File: src/rtl/ppm_decoder.sv
// 4-PPM frame decoder: SOF lock, four 2-bit symbols (LSB pair first), EOF check, byte out.
// Latency: data_valid 3 clocks after the EOF rising edge on Din (2 sync flops + 1 decode).
// No backpressure: the sink must take data_out on the data_valid strobe; optional err_cnt via PPM_DEC_ERR_CNT_EN.
module ppm_decoder #(
  parameter int CHIP = 16,
  parameter int TOL  = 4
) (
  input  logic       clk,
  input  logic       rst,
  input  logic       Din,
  output logic [7:0] data_out,
  output logic       data_valid,
  output logic       frame_err,
  output logic       busy
`ifdef PPM_DEC_ERR_CNT_EN
  ,
  output logic [7:0] err_cnt
`endif
);

  typedef enum logic [2:0] {IDLE, SOF1, SOF_GAP, SOF2, DATA, EOF, DONE} state_t;

  // Frame-counter checkpoints, relative to the first SOF falling edge.
  localparam logic [9:0] P1_LO = 10'(CHIP - TOL);
  localparam logic [9:0] P1_HI = 10'(CHIP + TOL);
  localparam logic [9:0] G_LO  = 10'(5*CHIP - TOL);
  localparam logic [9:0] G_HI  = 10'(5*CHIP + TOL);
  localparam logic [9:0] P2_LO = 10'(6*CHIP - TOL);
  localparam logic [9:0] P2_HI = 10'(6*CHIP + TOL);
  localparam logic [9:0] SLOT0 = 10'(8*CHIP);
  localparam logic [9:0] REARM = 10'(4*CHIP - 1);
  // Slot / EOF window offsets and pulse width limits.
  localparam logic [6:0] O_LAST = 7'(8*CHIP - 1);
  localparam logic [6:0] E_LO   = 7'(2*CHIP - TOL);
  localparam logic [6:0] E_HI   = 7'(2*CHIP + TOL);
  localparam logic [6:0] W_LO   = 7'(CHIP - TOL);
  localparam logic [6:0] W_HI   = 7'(CHIP + TOL);

  state_t     state, nxt;
  logic       sync1, s, s_prev;
  logic       fe, re;
  logic [9:0] fc, hcnt;
  logic [6:0] o, w;
  logic [1:0] k, sym;
  logic [7:0] sr;
  logic       got, low, eof_fall, armed;
  logic       hit, accept, eaccept, err, done;
  logic       in_slots, w_ok, w_tmo;

  assign fe       = s_prev & ~s;
  assign re       = ~s_prev & s;
  assign in_slots = (fc >= SLOT0);
  assign w_ok     = (w >= W_LO) && (w <= W_HI);
  // A pulse still low at the maximum width can only end too late.
  assign w_tmo    = low && !re && (w >= W_HI);
  assign busy     = (state != IDLE);

  // Map the current slot offset to the symbol whose pulse position it matches.
  always_comb begin
    hit = 1'b0;
    sym = 2'd0;
    for (int v = 0; v < 4; v++) begin
      if ((o >= 7'((2*v+1)*CHIP - TOL)) && (o <= 7'((2*v+1)*CHIP + TOL))) begin
        hit = 1'b1;
        sym = 2'(v);
      end
    end
  end

  // State register.
  always_ff @(posedge clk) begin
    if (rst) state <= IDLE;
    else     state <= nxt;
  end

  // Next state, edge acceptance and error detection.
  always_comb begin
    nxt     = state;
    err     = 1'b0;
    done    = 1'b0;
    accept  = 1'b0;
    eaccept = 1'b0;
    case (state)
      IDLE: if (fe && armed) nxt = SOF1;
      SOF1: begin
        // A short low run is line noise, not a frame: drop it without an error.
        if (re) nxt = (fc < P1_LO) ? IDLE : SOF_GAP;
        else if (fc >= P1_HI) err = 1'b1;
      end
      SOF_GAP: begin
        if (fe) begin
          if (fc < G_LO) err = 1'b1;
          else           nxt = SOF2;
        end else if (fc >= G_HI) err = 1'b1;
      end
      SOF2: begin
        if (re) begin
          if (fc < P2_LO) err = 1'b1;
          else            nxt = DATA;
        end else if (fc >= P2_HI) err = 1'b1;
      end
      DATA: begin
        if ((low && re && !w_ok) || w_tmo) err = 1'b1;
        if (fe) begin
          if (!in_slots || got || !hit) err = 1'b1;
          else                          accept = 1'b1;
        end
        if (in_slots && (o == O_LAST)) begin
          if (!(got || accept)) err = 1'b1;
          else if (k == 2'd3)   nxt = EOF;
        end
      end
      EOF: begin
        // A slot-3 pulse may still be finishing here; its width is checked the same way.
        if ((low && re && !w_ok) || w_tmo) err = 1'b1;
        if (fe) begin
          if (eof_fall || (o < E_LO) || (o > E_HI)) err = 1'b1;
          else                                     eaccept = 1'b1;
        end else if (!eof_fall && (o >= E_HI)) err = 1'b1;
        if (low && re && w_ok && eof_fall) begin
          done = 1'b1;
          nxt  = DONE;
        end
      end
      DONE:    nxt = IDLE;
      default: nxt = IDLE;
    endcase
    if (err) begin
      nxt     = IDLE;
      done    = 1'b0;
      accept  = 1'b0;
      eaccept = 1'b0;
    end
  end

  // Synchronizer, counters, symbol assembly, re-arm tracking and output strobes.
  always_ff @(posedge clk) begin
    if (rst) begin
      sync1      <= 1'b1;
      s          <= 1'b1;
      s_prev     <= 1'b1;
      fc         <= '0;
      o          <= '0;
      k          <= '0;
      w          <= '0;
      hcnt       <= '0;
      sr         <= '0;
      got        <= 1'b0;
      low        <= 1'b0;
      eof_fall   <= 1'b0;
      armed      <= 1'b1;
      data_out   <= '0;
      data_valid <= 1'b0;
      frame_err  <= 1'b0;
`ifdef PPM_DEC_ERR_CNT_EN
      err_cnt    <= '0;
`endif
    end else begin
      sync1      <= Din;
      s          <= sync1;
      s_prev     <= s;
      data_valid <= done;
      frame_err  <= err;
      if (done) data_out <= sr;

      fc <= (nxt == IDLE) ? 10'd0 : fc + 10'd1;

      // Slot offset is pinned to 0 until the first slot starts at 8*CHIP.
      if ((state == DATA) && in_slots) begin
        if (o == O_LAST) begin
          o <= '0;
          k <= k + 2'd1;
        end else begin
          o <= o + 7'd1;
        end
      end else if (state == EOF) begin
        o <= o + 7'd1;
      end else begin
        o <= '0;
        k <= '0;
      end

      got <= ((state == DATA) && in_slots && (o != O_LAST)) ? (got | accept) : 1'b0;
      if (accept) sr[{k, 1'b0} +: 2] <= sym;

      // Pulse-width tracker: w counts clocks since the accepted falling edge.
      if (nxt == IDLE) begin
        low <= 1'b0;
        w   <= '0;
      end else if (accept || eaccept) begin
        low <= 1'b1;
        w   <= 7'd1;
      end else if (low && re) begin
        low <= 1'b0;
      end else if (low) begin
        w <= w + 7'd1;
      end

      eof_fall <= (nxt == EOF) && (eof_fall || eaccept);

      // After an error, stay deaf until the line has idled high long enough.
      if (err) begin
        armed <= 1'b0;
        hcnt  <= '0;
      end else if ((state == IDLE) && !armed) begin
        if (!s)                 hcnt <= '0;
        else if (hcnt == REARM) begin
          armed <= 1'b1;
          hcnt  <= '0;
        end else                hcnt <= hcnt + 10'd1;
      end

`ifdef PPM_DEC_ERR_CNT_EN
      if (err && (err_cnt != 8'hFF)) err_cnt <= err_cnt + 8'd1;
`endif
    end
  end

endmodule
File: config.mk
export PLATFORM = asap7
export DESIGN_NAME = ppm_decoder
export DESIGN_NICKNAME = d
export VERILOG_FILES = /design/src/rtl/ppm_decoder.sv
export SDC_FILE = /design/constraint.sdc
export NUM_CORES = 1
export LEC_CHECK = 0
export BUFFER_PORTS_ARGS = -buffer_cell BUFx2_ASAP7_75t_R
export CAP_MARGIN = 40
export CORE_ASPECT_RATIO = 1.2
export CORE_MARGIN = 1.5
export CORE_UTILIZATION = 56
export CORNER = BC
export DETAILED_ROUTE_END_ITERATION = 8
export PLACE_DENSITY = 0.75
export RECOVER_POWER = 50
export SYNTH_ARGS = -nofsm -noshare
export SYNTH_HDL_FRONTEND = slang
export SYNTH_SLANG_ARGS = --single-unit
File: constraint.sdc
# times in ps, capacitances in fF
create_clock -name clk -period 270 [get_ports clk]
set_input_delay 27 -clock clk [delete_from_list [all_inputs] [get_ports clk]]
set_output_delay 27 -clock clk [all_outputs]
set_load 3 [all_outputs]
After elaboration in Yosys (flattened, before gate mapping)
Cells that the tools add are included.
Widths: inputs -> output; s select.
{"block": "classes", "n_addsub": 6, "magnitude_cmp": 21, "eq_ne": 13, "shifts": 2, "n_mux": 67, "bitwise": 7, "reduce_logical": 48}
{"op": "$mux 1", "count": 42}
{"op": "$mux 3", "count": 11}
{"op": "$mux 7", "count": 3}
{"op": "$add 10x1->10 const B", "count": 2}
{"op": "$ge 10x7->1 const B", "count": 2}
{"op": "$lt 10x7->1 const B", "count": 2}
{"op": "$mux 10", "count": 2}
{"op": "$logic_and 1x1->1", "count": 18}
{"op": "$pmux 3 s6", "count": 1}
{"op": "$add 7x1->7 const B", "count": 2}
{"op": "$ge 7x4->1 const B", "count": 2}
{"op": "$ge 7x6->1 const B", "count": 2}
{"op": "$ge 7x7->1 const B", "count": 2}
{"op": "$le 7x5->1 const B", "count": 2}
{"op": "$le 7x7->1 const B", "count": 2}
{"op": "$mux 2", "count": 6}
{"op": "$eq 10x6->1 const B", "count": 1}
{"op": "$ge 10x5->1 const B", "count": 1}
{"op": "$ge 10x8->1 const B", "count": 1}
{"op": "$lt 10x4->1 const B", "count": 1}
{"op": "$reduce_bool 2->1", "count": 5}
{"op": "$eq 3x3->1 const B", "count": 3}
{"op": "$bwmux 8", "count": 1}
{"op": "$logic_or 1x1->1", "count": 8}
{"op": "26 further kinds", "count": 42}
{"block": "totals", "regBits": 64, "inputBits": 3, "out_inout_bits": 11, "wordCells": 182}

Longest topological paths before layout
Gate-level depths: netlist of run 1.
{"block": "depth", "ltp_word": 19, "mapped_depth": 10, "ltp_nobuf": 7}

Least setup slack after synthesis of run 1
OpenSTA, ideal clock, no wires.
{"block": "synth_path", "path_kind": "register -> register", "startpoint": "register o[3]", "endpoint": "register w[1]", "t_arrival_ps": 237.2, "t_required_ps": 254.8, "setup_slack_ps": 17.6, "path_stages_with_launch": 11, "path_buffers": 3, "path_cell_list": "DFFHQNx1 -> BUFx6f -> OR5x2 -> NOR3x2 -> AND4x1 -> OA21x2 -> OR3x1 -> AND4x1 -> BUFx6f -> BUFx12f -> AND3x2"}
{"block": "synth_via", "elab_chain_len": 18, "elab_cells_between_ends": 51, "classes_between": "11 x order compare; 1 x eq/ne; 25 x mux; 14 x reduce/logical"}
{"item": "from (decl)", "line": "43", "text": "logic [6:0] o, w;"}
{"item": "from (signal assigned)", "line": "174", "text": "o <= o + 7'd1;"}
{"item": "from (signal assigned)", "line": "177", "text": "o <= o + 7'd1;"}
{"item": "$ge 7x4->1 or $le 7x5->1 (tied branches)", "line": "63", "text": "if ((o >= 7'((2*v+1)*CHIP - TOL)) && (o <= 7'((2*v+1)*CHIP + TOL))) begin"}
{"item": "$logic_and 1x1->1", "line": "63"}
{"item": "$mux 1 (4 in series)", "line": "63"}
{"item": "$logic_not 1->1", "line": "105", "text": "if (!in_slots || got || !hit) err = 1'b1;"}
{"item": "$logic_or 1x1->1", "line": "105"}
{"item": "$mux 1", "line": "105"}
{"item": "$mux 1", "line": "104", "text": "if (fe) begin"}
{"item": "$mux 1", "line": "83", "text": "case (state)"}
{"item": "$logic_or 1x1->1", "line": "109", "text": "if (!(got || accept)) err = 1'b1;"}
{"item": "$mux 3 or $mux 1 (tied branches)", "line": "109"}
{"item": "$mux 3 or $mux 1 (tied branches)", "line": "108", "text": "if (in_slots && (o == O_LAST)) begin"}
{"item": "$pmux 3 s6 or $pmux 1 s5 (tied branches)", "line": "83"}
{"item": "$mux 3 or $mux 1 (tied branches)", "line": "128", "text": "if (err) begin"}
{"item": "$logic_not 3->1 or $logic_or 1x1->1 (tied branches)", "line": "187, 190"}
{"item": "$reduce_or 3->1 (no source line) (*)"}
{"item": "to (signal assigned)", "line": "196", "text": "w <= w + 7'd1;"}
{"item": "to (decl)", "line": "43"}
Every way passes the cells marked *; elsewhere a longest branch is shown, timed or not. The select of a mux whose other input is x is not followed.
A chain may end at the register's enable or synchronous reset.

Worst setup path in the final report of run 1
{"block": "layout_path", "startpoint": "register s", "endpoint": "register w[1]"}
{"block": "layout_via", "elab_chain_len": 14, "elab_cells_between_ends": 46, "classes_between": "28 x mux; 4 x bitwise; 14 x reduce/logical"}
{"item": "from (decl)", "line": "40", "text": "logic sync1, s, s_prev;"}
{"item": "from (signal assigned)", "line": "160", "text": "s <= sync1;"}
{"item": "$and 1x1->1", "line": "51", "text": "assign re = ~s_prev & s;"}
{"item": "$logic_not 1->1", "line": "55", "text": "assign w_tmo = low && !re && (w >= W_HI);"}
{"item": "$logic_and 1x1->1 (2 in series)", "line": "55"}
{"item": "$logic_or 1x1->1", "line": "103, 115"}
{"item": "$mux 1", "line": "103, 115"}
{"item": "$mux 1", "line": "105"}
{"item": "$mux 1", "line": "104"}
{"item": "$mux 1", "line": "109"}
{"item": "$mux 1", "line": "108"}
{"item": "$pmux 1 s5", "line": "83"}
{"item": "$mux 3 or $mux 1 (tied branches)", "line": "128"}
{"item": "$logic_not 3->1 or $logic_or 1x1->1 (tied branches)", "line": "187, 190"}
{"item": "$reduce_or 3->1 (no source line)"}
Parallel ways exist; a longest one is shown, timed or not. The select of a mux whose other input is x is not followed.

==> results by group, run 1 <==
Critical path
  • Cell family with the largest share of critical-path delay: simple AND/OR/NAND/NOR gates
  • CP Class: reg -> reg
  • CP Capture Type: flop
  • Reg-to-Reg Start: s$_SDFF_PP1_
  • Startpoint Class: flop
  • RR Endpoint: w[1]$_SDFFE_PP0P_
  • Worst Reg-to-Reg Cells: 8
  • Critical path required time: around 310 ps
  • Crit-path max FO: 18
  • Worst-path cell chain: BUFx2 -> NAND2x1 -> OR4x1 -> AND5x1 -> OA21x2 -> AND4x1 -> BUFx3 -> AND3x2
  • Worst Path Arrival: 297 ps
  • R2R setup slack: 11 ps
  • Buf+Inv Stages, Crit Path: 2
  • Slowest-stage cell, CP: DFFHQNx1
  • Slowest Stage Delay on Critical Path: 42 ps

Drt
  • Starting DRT DRC Count: between 100 and 150
  • 1st-pass router iterations: 3
  • Vias post-DR: between 3k and 4k
  • Routed WL per cell: roughly 1.6 um
  • Drt via density: around 6.9
  • Post-Route WL: between 800 and 900 um
  • DRT antenna net count: 0
  • Residual DRC: 0

Global route
  • Largest net degree at the start of global routing: 19
  • GRT Total Usage: under 10%
  • First-pass GRT wire length: 1.34 mm
  • Grt ovf: 0
  • Vias in the first global route: roughly 3.1k

STA
  • Final Cycle Share: approximately 96%
  • Fin. Hold Viols: 0
  • Worst Max-Slew Pin Slew: 64.7 ps
  • F_max: between 3000 and 4000 MHz
  • Setup Viol. Count Final: 0
  • Worst Skew: 4.53 ps
  • Unrepaired setup endpoints after global routing: false
  • Slew headroom: 79.8%
  • Minimum clock period: around 260 ps
  • Min Hold Slack: ~4.9 ps
  • Setup TNS: 0 ps
  • Final slew viol count: 0

Hold path
  • Hold depth: 3
  • Worst hold path startpoint: Din
  • Min-delay worst type: in -> reg
  • Sink of the worst hold path: sync1$_SDFF_PP1_

Power and ir drop
  • Leak: between 30 and 40 nW
  • Tot Pwr: roughly 0.59 mW
  • Sequential share of power: 60.6%
  • Switch Pwr: about 0.14 mW
  • Power density over the cells: between 10000 and 15000 mW/mm2
  • Power share of the combinational group: ~3.2%
  • Peak supply drop: between 2 and 3 mV
  • Int Pwr: 0.446 mW
  • Sw Share: between 20 and 25%
  • Clk network pwr share: a little over a third

Die
  • Placeable Area: between 80 and 90 um2
  • Die area: between 150 and 200 um2
  • Num rows: 38
  • Chip Width: approximately 12 um
  • I/O pin count: 14
  • Initial Util: about 57%
  • Chip Height: approximately 13 um

Placed design
  • DP Wirelength: roughly 600 um
  • Port-buffer cells: 13
  • RePlAce Congestion: between 0.5 and 0.6

Synth
  • Ys Warns: 1
  • Post-Synthesis Cell Area: around 50 um2
  • Ys flop type: DFFHQNx1
  • Async S/R FF share, synth: 0%
  • Syn Inst Count: a little over 400
  • Top cells by area, synth: DFFHQNx1 (37%), OA21x2 (6.4%), AND3x1 (6.4%)
  • Synth area leader: DFFHQNx1
  • Syn nets: just over 400
  • Avg Inst Size Synth: roughly 0.13 um2
  • Yosys reg bits: 64
  • Synth cell types: 36
  • Register area share after synthesis: between 30% and 40%
  • Synth top area share: a little under two fifths

Final layout
  • Layout Nets: 425
  • Most frequent cells in the layout: DFFHQNx1 (64), INVx1 (42), AND3x1 (37)
  • Most common cell after layout, fill and taps aside: DFFHQNx1
  • # diodes: 0
  • P&R area growth vs syn: 7.31%
  • Fill cells: 498
  • Share of cells above drive strength 1: ~35%

Clock network
  • Clock Sinks: 64
  • Clock latency on the worst-skew pair: approximately 46 ps
  • TritonCTS Buffers: 9
  • Post-CTS sizing: 0
  • H-tree depth: 3
  • Clk root buf: BUFx2
  • CTS clock-pin slew for the worst setup and hold paths: 23 ps
  • Clock Path Buffers: 2
  • CTS tree: built

Outcome
  • Status: finished, final reports clean

Flow run
  • Max cap viols: 0
worst max path at each step:
| stage | slack [ps] | to | start | depth (start not counted) |
|---|---|---|---|---|
| floorplan | 18 | w[1]$_SDFFE_PP0P_ | o[3]$_SDFF_PP0_ | 10 |
| global placement | 15 | w[1]$_SDFFE_PP0P_ | fc[7]$_SDFF_PP0_ | 8 |
| detailed placement | 13 | w[2]$_SDFFE_PP0P_ | fc[7]$_SDFF_PP0_ | 8 |
| CTS | 15 | w[3]$_SDFFE_PP0P_ | fc[8]$_SDFF_PP0_ | 8 |
| global route | 4 | w[1]$_SDFFE_PP0P_ | s$_SDFF_PP1_ | 8 |
| finish | 11 | w[1]$_SDFFE_PP0P_ | s$_SDFF_PP1_ | 8 |
worst register-to-register path, delay by kind of cell (launching register included):
family	cells	stage delay, ps
AOI/OAI and AO/OA	1	22
buffers and inverters	2	58
DFF	1	42
and+or+nand+nor	5	130
synth_stat cells, types with 9 or more instances:
cell      instances
DFFHQNx1         64
INVx1            42
AND3x1           37
OA21x2           32
AND2x2           26
NAND2x1          26
OR3x1            24
OA211x2          19
OAI21x1          19
NOR2x1           16
BUFx2            15
AO21x1           13
AND4x1           10
OR2x2             9
OR4x1             9
metal layers:
layer | routed length, um | up-vias | track usage (%)
M1 | - | 1430 | -
M5 | 19 | 0 | 2.32
M3 | 406 | 143 | 13.0
M2 | 320 | 1859 | 13.7
M4 | 54 | 25 | 1.91
M6 | 0 | 0 | 0
M7 | 0 | - | 0
area by class of cell:
type                            count  area [um2]  area share [%]
Tap cell                           76        2.22            4.06
Sequential cell                    64        18.7            34.2
Timing Repair Buffer               30        2.35            4.30
Inverter                           42        1.84            3.37
Clock buffer                       14        1.15            2.11
Clock inverter                      2       0.146           0.267
Multi-Input combinational cell    275        28.2            51.7
through the flow:
step           setup slack, ps  util [%]  cells  cell area, um2
2_1_floorplan             17.6         -    403            50.9
3_3_place_gp              15.1      60.2    486            53.3
3_5_place_dp              12.5      60.2    486            53.3
4_1_cts                   14.9      61.7    503            54.7
5_1_grt                   4.35      61.6    503            54.6
6_report                  11.3      61.6    503            54.6
what timing repair did:
item | 4_1_cts | 5_1_grt
setup buffers | 0 | 0
hold endpoints to repair | 1 | 0
setup endpoints to repair | 0 | 0
hold buffers | 1 | 0
cells by family (layout without fill, tap and decap cells):
| family | count (synthesis) | count (layout) | share of synthesized area, % |
|---|---|---|---|
| AND/OR/NAND/NOR | 171 | 171 | 31.6 |
| AO/OA/AOI/OAI | 94 | 94 | 20.8 |
| flip-flops | 64 | 64 | 36.7 |
| buffers and inverters | 64 | 88 | 7.83 |
| XOR/XNOR | 10 | 10 | 3.15 |
flip-flops by register name (all words and copies together) (netlist names), 2 cells and up:
register and cells:
hcnt 10, sr 8, state 3, data_out 8
k 2, fc 10, w 7, o 7
power by group through the flow:
| stage | Clock [mW] | Sequential, mW | Combinational [mW] |
|---|---|---|---|
| floorplan | 0 | 0.371 | 0.0188 |
| global placement | 0 | 0.372 | 0.0193 |
| detailed placement | 0 | 0.372 | 0.0193 |
| CTS | 0.215 | 0.357 | 0.0197 |
| global route | 0.226 | 0.357 | 0.0201 |
| finish | 0.213 | 0.357 | 0.0190 |
(Power assumes the default switching activity.)
==> inputs of run 2 (changes only) <==
- ABC_AREA: unset -> 1
- CORE_UTILIZATION: 56 -> 55
- PLACE_DENSITY: 0.75 -> 0.74
==> results by group, run 2 <==
Critical path
  • Startpoint Class: flop (unchanged)
  • Cell family with the largest share of critical-path delay: compound AO/OA/AOI/OAI gates (was simple AND/OR/NAND/NOR gates)
  • Slowest Stage Delay on Critical Path: 59 ps (was 42 ps)
  • Buf+Inv Stages, Crit Path: 1 (was 2)
  • CP Depth: 12 (was 8)
  • Worst Reg-to-Reg Cells: 12 (was 8)
  • Worst-path cell chain: OAI21x1 -> NOR2x1 -> NOR2x1 -> OAI21x1 -> NAND2x1 -> OAI21x1 -> AOI21x1 -> OAI21x1 -> BUFx6f -> AO21x1 -> OAI21x1 -> NOR2x1 (was BUFx2 -> NAND2x1 -> OR4x1 -> AND5x1 -> OA21x2 -> AND4x1 -> BUFx3 -> AND3x2)
  • CP Capture Type: flop (unchanged)
  • Critical path required time: 306 ps (was 308 ps)
  • Slowest-stage cell, CP: DFFHQNx2 (was DFFHQNx1)
  • Crit-path max FO: 8 (was 18)
  • Most used cell, CP: OAI21x1
  • CP Class: reg -> reg (unchanged)
  • Worst Path Arrival: 294 ps (was 297 ps)

Synth
  • Simple-gate share of the synthesized area: 35.4% (was 31.6%)
  • Syn Inst Count: 453 (was 403)
  • Register area share after synthesis: 33.8% (was 36.7%)
  • Adder-cell area share of the yosys netlist: 0% (unchanged)
  • Ys Warns: 1 (unchanged)
  • Main combinational cell family by area after synthesis: simple AND/OR/NAND/NOR gates (unchanged)
  • Avg Inst Size Synth: 0.122 um2 (was 0.126 um2)
  • Most common cell in the netlist: INVx1 (was DFFHQNx1)
  • Async S/R FF share, synth: 0% (unchanged)
  • XOR/XNOR Fraction of Synth Area: 3.77% (was 3.15%)
  • Post-Synthesis Cell Area: 55.3 um2 (was 50.9 um2)
  • Top cells by area, synth: DFFHQNx1 (34%), NAND2x1 (9.2%), NOR2x1 (8.4%) (was DFFHQNx1 (37%), OA21x2 (6.4%), AND3x1 (6.4%))
  • Commonest cells in the netlist: INVx1 (69), DFFHQNx1 (64), NAND2x1 (58) (was DFFHQNx1 (64), INVx1 (42), AND3x1 (37))
  • Ys flop type: DFFHQNx1 (unchanged)
  • Area fraction in compound gates after synthesis: 18.7% (was 20.8%)
  • Synth top area share: 33.8% (was 36.7%)
  • Yosys reg bits: 64 (unchanged)
  • Synth area leader: DFFHQNx1 (unchanged)
  • Synth cell types: 34 (was 36)
  • Syn nets: 456 (was 406)

Power and ir drop
  • Clk network pwr share: 45.8% (was 36.1%)
  • Sequential share of power: 50.6% (was 60.6%)
  • Sw Share: 20.7% (was 24.2%)
  • Leak: 42.0 nW (was 37.0 nW)
  • Switch Pwr: 0.147 mW (was 0.142 mW)
  • Int Pwr: 0.563 mW (was 0.446 mW)
  • Peak supply drop: 4.82 mV (was 2.64 mV)
  • Power density over the cells: 11400 mW/mm2 (was 10800 mW/mm2)
  • Power share of the combinational group: 3.6% (was 3.2%)

STA
  • Worst Max-Slew Pin Slew: 99.9 ps (was 64.7 ps)
  • Fin. Hold Viols: 0 (unchanged)
  • Setup Viol. Count Final: 0 (unchanged)
  • Slew headroom: 68.8% (was 79.8%)
  • Final Cycle Share: 95.8% (about the same)
  • Final worst slack: 11.2 ps (was 11.3 ps)
  • Worst Skew: 2.71 ps (was 4.53 ps)
  • Final slew viol count: 0 (unchanged)
  • Setup TNS: 0 ps (unchanged)
  • F_max: 3860 MHz (was 3870 MHz)
  • Minimum clock period: 259 ps (about the same)
  • Unrepaired setup endpoints after global routing: false (unchanged)

Clock network
  • TritonCTS Buffers: 9 (unchanged)
  • Clock latency on the worst-skew pair: 46 ps (about the same)
  • H-tree depth: 3 (unchanged)
  • Clock Sinks: 64 (unchanged)
  • CTS tree: built (unchanged)
  • CTS clock-pin slew for the worst setup and hold paths: 16 ps (was 23 ps)
  • Clk root buf: BUFx4 (was BUFx2)
  • Clock Path Buffers: 2 (unchanged)

Global route
  • M2 Use GR: 12.9% (was 13.7%)
  • Grt ovf: 0 (unchanged)
  • Vias in the first global route: 3444 (was 3113)
  • M3 GRT Util: 13.3% (was 13.0%)
  • First-pass GRT wire length: 1.42 mm (was 1.34 mm)
  • GRT M4 Usage: 1.58% (was 1.91%)
  • Most Crowded Layer GR: M3 (was M2)
  • GRT Total Usage: 6.16% (was 6.36%)
  • Largest net degree at the start of global routing: 18 (was 19)

Placed design
  • Placed cells: 555 (was 486)
  • DP Wirelength: 643 um (was 598 um)
  • RePlAce Congestion: 0.537 (was 0.534)
  • Pre-CTS WS: -8.42 ps (was 12.5 ps)
  • Port-buffer cells: 13 (unchanged)

Hold path
  • Hold depth: 2 (was 3)
  • Min-delay worst type: in -> reg (unchanged)

Die
  • Num rows: 40 (was 38)
  • Die area: 170 um2 (was 157 um2)
  • Chip Width: 12.2 um (was 11.7 um)
  • Chip Height: 14.0 um (was 13.4 um)
  • Placeable Area: 98.6 um2 (was 88.6 um2)
  • Initial Util: 56.1% (was 57.4%)
  • I/O pin count: 14 (unchanged)

Drt
  • DRT antenna net count: 0 (unchanged)
  • Routed WL per cell: 1.43 um (was 1.59 um)
  • Vias post-DR: 3543 (was 3457)
  • Post-Route WL: 824 um (was 801 um)
  • Drt via density: 6.14 (was 6.87)
  • Starting DRT DRC Count: 54 (was 108)
  • 1st-pass router iterations: 2 (was 3)
  • Residual DRC: 0 (unchanged)

Final layout
  • Most common cell after layout, fill and taps aside: INVx1 (was DFFHQNx1)
  • # diodes: 0 (unchanged)
  • Number of non-filler instances in the completed layout: 577 (was 503)
  • Layout Nets: 496 (was 425)
  • Biggest registers after layout: fc x10, hcnt x10 (unchanged)
  • Share of cells above drive strength 1: 28.6% (was 35.4%)
  • Most frequent cells in the layout: INVx1 (68), DFFHQNx1 (62), NAND2x1 (57) (was DFFHQNx1 (64), INVx1 (42), AND3x1 (37))
  • Fill cells: 526 (was 498)
  • P&R area growth vs syn: 12.4% (was 7.31%)

Outcome
  • Status: finished, final reports clean (unchanged)

Flow run
  • Max cap viols: 0 (unchanged)
==> run 2: timing repair <==
action                     in CTS  in global routing
gates cloned                    0                  0
setup buffers                   0                  6
pin swaps                       0                  2
hold endpoints to repair        1                  0
hold buffers                    1                  0
resized for setup               1                  2
setup endpoints to repair      14                 25
==> run 2: area by class of cell <==
| class | count | area [um2] | share of cell area (%) |
|---|---|---|---|
| multi-input combinational | 304 | 32.1 | 51.7 |
| sequential | 64 | 18.7 | 30.1 |
| timing repair buffer | 40 | 3.50 | 5.63 |
| inverter | 74 | 3.40 | 5.47 |
| tap | 80 | 2.33 | 3.75 |
| clock buffer | 15 | 2.08 | 3.35 |
==> run 2: final timing paths <==
| check | endpoint | slack [ps] | from |
|---|---|---|---|
| setup / recovery | w[3]$_SDFFE_PP0P_ | 11 | o[4]$_SDFF_PP0_ |
| hold / removal | sr[4]$_SDFFE_PP0P_ | 5 | rst |
| setup reg to reg | w[3]$_SDFFE_PP0P_ | 11 | o[4]$_SDFF_PP0_ |
| hold reg to reg | s$_SDFF_PP1_ | 31 | sync1$_SDFF_PP1_ |
==> run 2: power by group through the flow <==
stage	clock network [mW]	logic, mW	registers [mW]
2_1_floorplan	0	0.0210	0.372
3_3_place_gp	0	0.0250	0.372
3_5_place_dp	0	0.0251	0.372
4_1_cts	0.328	0.0255	0.359
5_1_grt	0.337	0.0264	0.359
6_report	0.325	0.0252	0.359
==> run 2: metal layers <==
layer	share of wire, %	vias to the layer above	wire length, um
M2	41	1896	338
M1	-	1526	-
M3	52	102	429
M7	0	-	0
M5	2.1	0	17
M4	4.6	19	38
M6	0	0	0
==> run 2: kinds of logic after synthesis <==
| family | count (synthesis) |
|---|---|
| XOR/XNOR | 13 |
| AND/OR/NAND/NOR | 198 |
| buffers and inverters | 85 |
| flip-flops | 64 |
| AO/OA/AOI/OAI | 93 |
==> run 2: worst reg2reg max path, stage delays in order (launching register included) <==
cell and delay (ps):
DFFHQNx2 59, OAI21x1 21, NOR2x1 16, NOR2x1 12, OAI21x1 9, NAND2x1 9
OAI21x1 15, AOI21x1 11, OAI21x1 18, BUFx6f 21, AO21x1 19, OAI21x1 24
NOR2x1 14
==> run 2: per-stage QoR <==
stage,hold WS [ps],total power [mW],instance area (um2),utilization (%)
5_1_grt,3.41,0.723,62.2,63.1
3_3_place_gp,33.1,0.397,59.4,60.2
6_report,5.08,0.710,62.2,63.1
3_5_place_dp,32.9,0.397,59.4,60.2
4_1_cts,3.29,0.713,61.5,62.4
2_1_floorplan,27.4,0.393,55.4,-
==> inputs of run 3 (changes only) <==
- ABC_CLOCK_PERIOD_IN_PS: unset -> 270
- SETUP_SLACK_MARGIN: unset -> 40.0
==> results by group, run 3 (synthesis gave the netlist of run 2 again) <==
Die
  • Num rows: 40 (unchanged)
  • Placeable Area: 98.6 um2 (unchanged)
  • Chip Width: 12.2 um (unchanged)
  • I/O pin count: 14 (unchanged)
  • Chip Height: 14.0 um (unchanged)
  • Die area: 170 um2 (unchanged)
  • Initial Util: 56.1% (unchanged)

STA
  • Fin. Hold Viols: 0 (unchanged)
  • Setup Viol. Count Final: 0 (unchanged)
  • Unrepaired setup endpoints after global routing: true (was false)
  • Worst Skew: 3.68 ps (was 2.71 ps)
  • Final slew viol count: 0 (unchanged)
  • F_max: 3980 MHz (was 3860 MHz)
  • Slew headroom: 76.2% (was 68.8%)
  • Final worst slack: 18.6 ps (was 11.2 ps)
  • Min Hold Slack: 4.55 ps (was 5.08 ps)
  • Final Cycle Share: 93.1% (was 95.8%)
  • Worst Max-Slew Pin Slew: 76.1 ps (was 99.9 ps)
  • Minimum clock period: 251 ps (was 259 ps)

Critical path
  • RR Endpoint: sr[4]$_SDFFE_PP0P_ (was w[3]$_SDFFE_PP0P_)
  • Most used cell, CP: NAND2x2 (was OAI21x1)
  • Worst Reg-to-Reg Cells: 14 (was 12)
  • Slowest Stage Delay on Critical Path: 51 ps (was 59 ps)
  • Worst Path Arrival: 286 ps (was 294 ps)
  • Worst-path cell chain: INVx3 -> BUFx3 -> NAND3x1 -> INVx2 -> NAND2x2 -> NAND2x2 -> OAI21x1 -> BUFx3 -> OR4x1 -> NOR2x2 -> BUFx6f -> NAND2x2 -> NAND2x1 -> AOI21x1 (was OAI21x1 -> NOR2x1 -> NOR2x1 -> OAI21x1 -> NAND2x1 -> OAI21x1 -> AOI21x1 -> OAI21x1 -> BUFx6f -> AO21x1 -> OAI21x1 -> NOR2x1)
  • Reg-to-Reg Start: o[5]$_SDFF_PP0_ (was o[4]$_SDFF_PP0_)
  • CP Class: reg -> reg (unchanged)
  • Crit-path max FO: 6 (was 8)
  • CP Capture Type: flop (unchanged)
  • Critical path required time: 304 ps (was 306 ps)
  • Startpoint Class: flop (unchanged)
  • R2R setup slack: 19 ps (was 11 ps)
  • Slowest-stage cell, CP: DFFHQNx2 (unchanged)

Clock network
  • CTS clock-pin slew for the worst setup and hold paths: 17 ps (was 16 ps)
  • Clock Sinks: 64 (unchanged)
  • CTS tree: built (unchanged)
  • Clock latency on the worst-skew pair: 48 ps (was 46 ps)
  • Clock Path Buffers: 2 (unchanged)
  • TritonCTS Buffers: 9 (unchanged)
  • Clk root buf: BUFx4 (unchanged)
  • H-tree depth: 3 (unchanged)

Final layout
  • Fill cells: 521 (was 526)
  • Share of cells above drive strength 1: 35.9% (was 28.6%)
  • # diodes: 0 (unchanged)
  • P&R area growth vs syn: 20.4% (was 12.4%)
  • Biggest registers after layout: fc x10, hcnt x10 (unchanged)
  • Layout Nets: 525 (was 496)
  • Most common cell after layout, fill and taps aside: INVx1 (unchanged)
  • Most frequent cells in the layout: INVx1 (65), DFFHQNx1 (61), NAND2x1 (52) (was INVx1 (68), DFFHQNx1 (62), NAND2x1 (57))

Hold path
  • Sink of the worst hold path: sync1$_SDFF_PP1_ (was sr[4]$_SDFFE_PP0P_)
  • Min-delay worst type: in -> reg (unchanged)
  • Hold depth: 3 (was 2)
  • Worst hold path startpoint: Din (was rst)

Placed design
  • DP Wirelength: 645 um (was 643 um)
  • RePlAce Congestion: 0.578 (was 0.537)
  • Pre-CTS WS: 12.4 ps (was -8.42 ps)
  • Port-buffer cells: 13 (unchanged)

Flow run
  • Max cap viols: 0 (unchanged)

Global route
  • Vias in the first global route: 3548 (was 3444)
  • Grt ovf: 0 (unchanged)
  • First-pass GRT wire length: 1.50 mm (was 1.42 mm)
  • GRT Total Usage: 6.54% (was 6.16%)
  • Largest net degree at the start of global routing: 14 (was 18)

Outcome
  • Status: finished, final reports clean (unchanged)

Power and ir drop
  • Peak supply drop: 6.71 mV (was 4.82 mV)
  • Leak: 47.8 nW (was 42.0 nW)
  • Power density over the cells: 11500 mW/mm2 (was 11400 mW/mm2)

Drt
  • Residual DRC: 0 (unchanged)
  • Post-Route WL: 848 um (was 824 um)
  • 1st-pass router iterations: 4 (was 2)
  • Drt via density: 5.92 (was 6.14)
  • Vias post-DR: 3593 (was 3543)
  • Routed WL per cell: 1.40 um (was 1.43 um)
  • Starting DRT DRC Count: 45 (was 54)
  • DRT antenna net count: 0 (unchanged)
-- run 3: cell count changes in the layout (fill, tap and decap cells not counted), sizes merged --
cell / before / now
BUF: 55 / 82
INV: 74 / 77
-- run 3: final cells by class --
type,instances,area [um2],area share (%)
repair buffers,69,6.37,9.57
flip-flops and latches,64,18.7,28.1
multi-input cells,304,33.2,49.8
clock buffers,13,2.26,3.40
inverters,74,3.46,5.19
clock inverters,3,0.277,0.416
well taps,80,2.33,3.50
-- run 3: power by group --
group	leakage (nW)	switching [mW]	internal [mW]	total (mW)
Clock	2.27	0.145	0.235	0.379
Combinational	35.0	0.0183	0.0116	0.0299
Sequential	10.5	0.00143	0.357	0.359
-- run 3: through the flow --
| step | setup TNS [ps] | util (%) | total power, mW | area, um2 | instances |
|---|---|---|---|---|---|
| 5_1_grt | 0 | 67.5 | 0.784 | 66.6 | 607 |
| 6_report | 0 | 67.5 | 0.768 | 66.6 | 607 |
| 3_3_place_gp | 0 | 61.8 | 0.397 | 60.9 | 567 |
| 2_1_floorplan | -31.9 | - | 0.394 | 55.7 | 453 |
| 4_1_cts | 0 | 66.6 | 0.769 | 65.6 | 601 |
| 3_5_place_dp | 0 | 61.8 | 0.397 | 60.9 | 567 |
-- run 3: per-layer routing --
metal | global-route usage, % | vias up | wire length [um]
M1 | - | 1584 | -
M2 | 13.6 | 1913 | 341
M3 | 14.1 | 78 | 455
M5 | 2.11 | 0 | 16
M6 | 0 | 0 | 0
M4 | 1.86 | 18 | 35
M7 | 0 | - | 0
-- run 3: worst max path at each step --
stage                           start                  to  slack [ps]  cells past startpoint
finish                o[5]$_SDFF_PP0_  sr[4]$_SDFFE_PP0P_          19                     14
global route        w[3]$_SDFFE_PP0P_    low$_SDFFE_PP0P_           8                     14
CTS                   o[3]$_SDFF_PP0_  sr[5]$_SDFFE_PP0P_          17                     13
detailed placement    o[5]$_SDFF_PP0_   w[3]$_SDFFE_PP0P_          12                     13
global placement      o[5]$_SDFF_PP0_   w[4]$_SDFFE_PP0P_          13                     13
floorplan             o[5]$_SDFF_PP0_  sr[2]$_SDFFE_PP0P_          -6                     13
-- run 3: what timing repair did --
item / CTS / global route
pin swaps: 23 / 14
setup endpoints to repair: 38 / 40
setup buffers: 16 / 6
gates cloned: 1 / 0
hold buffers: 1 / 0
hold endpoints to repair: 1 / 0
resized for setup: 14 / 11
-- run 3: worst max-delay path, delay by kind of cell, from the launching register on --
family	cells	cell delay [ps]
simple gates	7	87
flops	1	51
compound gates	2	22
buf+inv	5	75
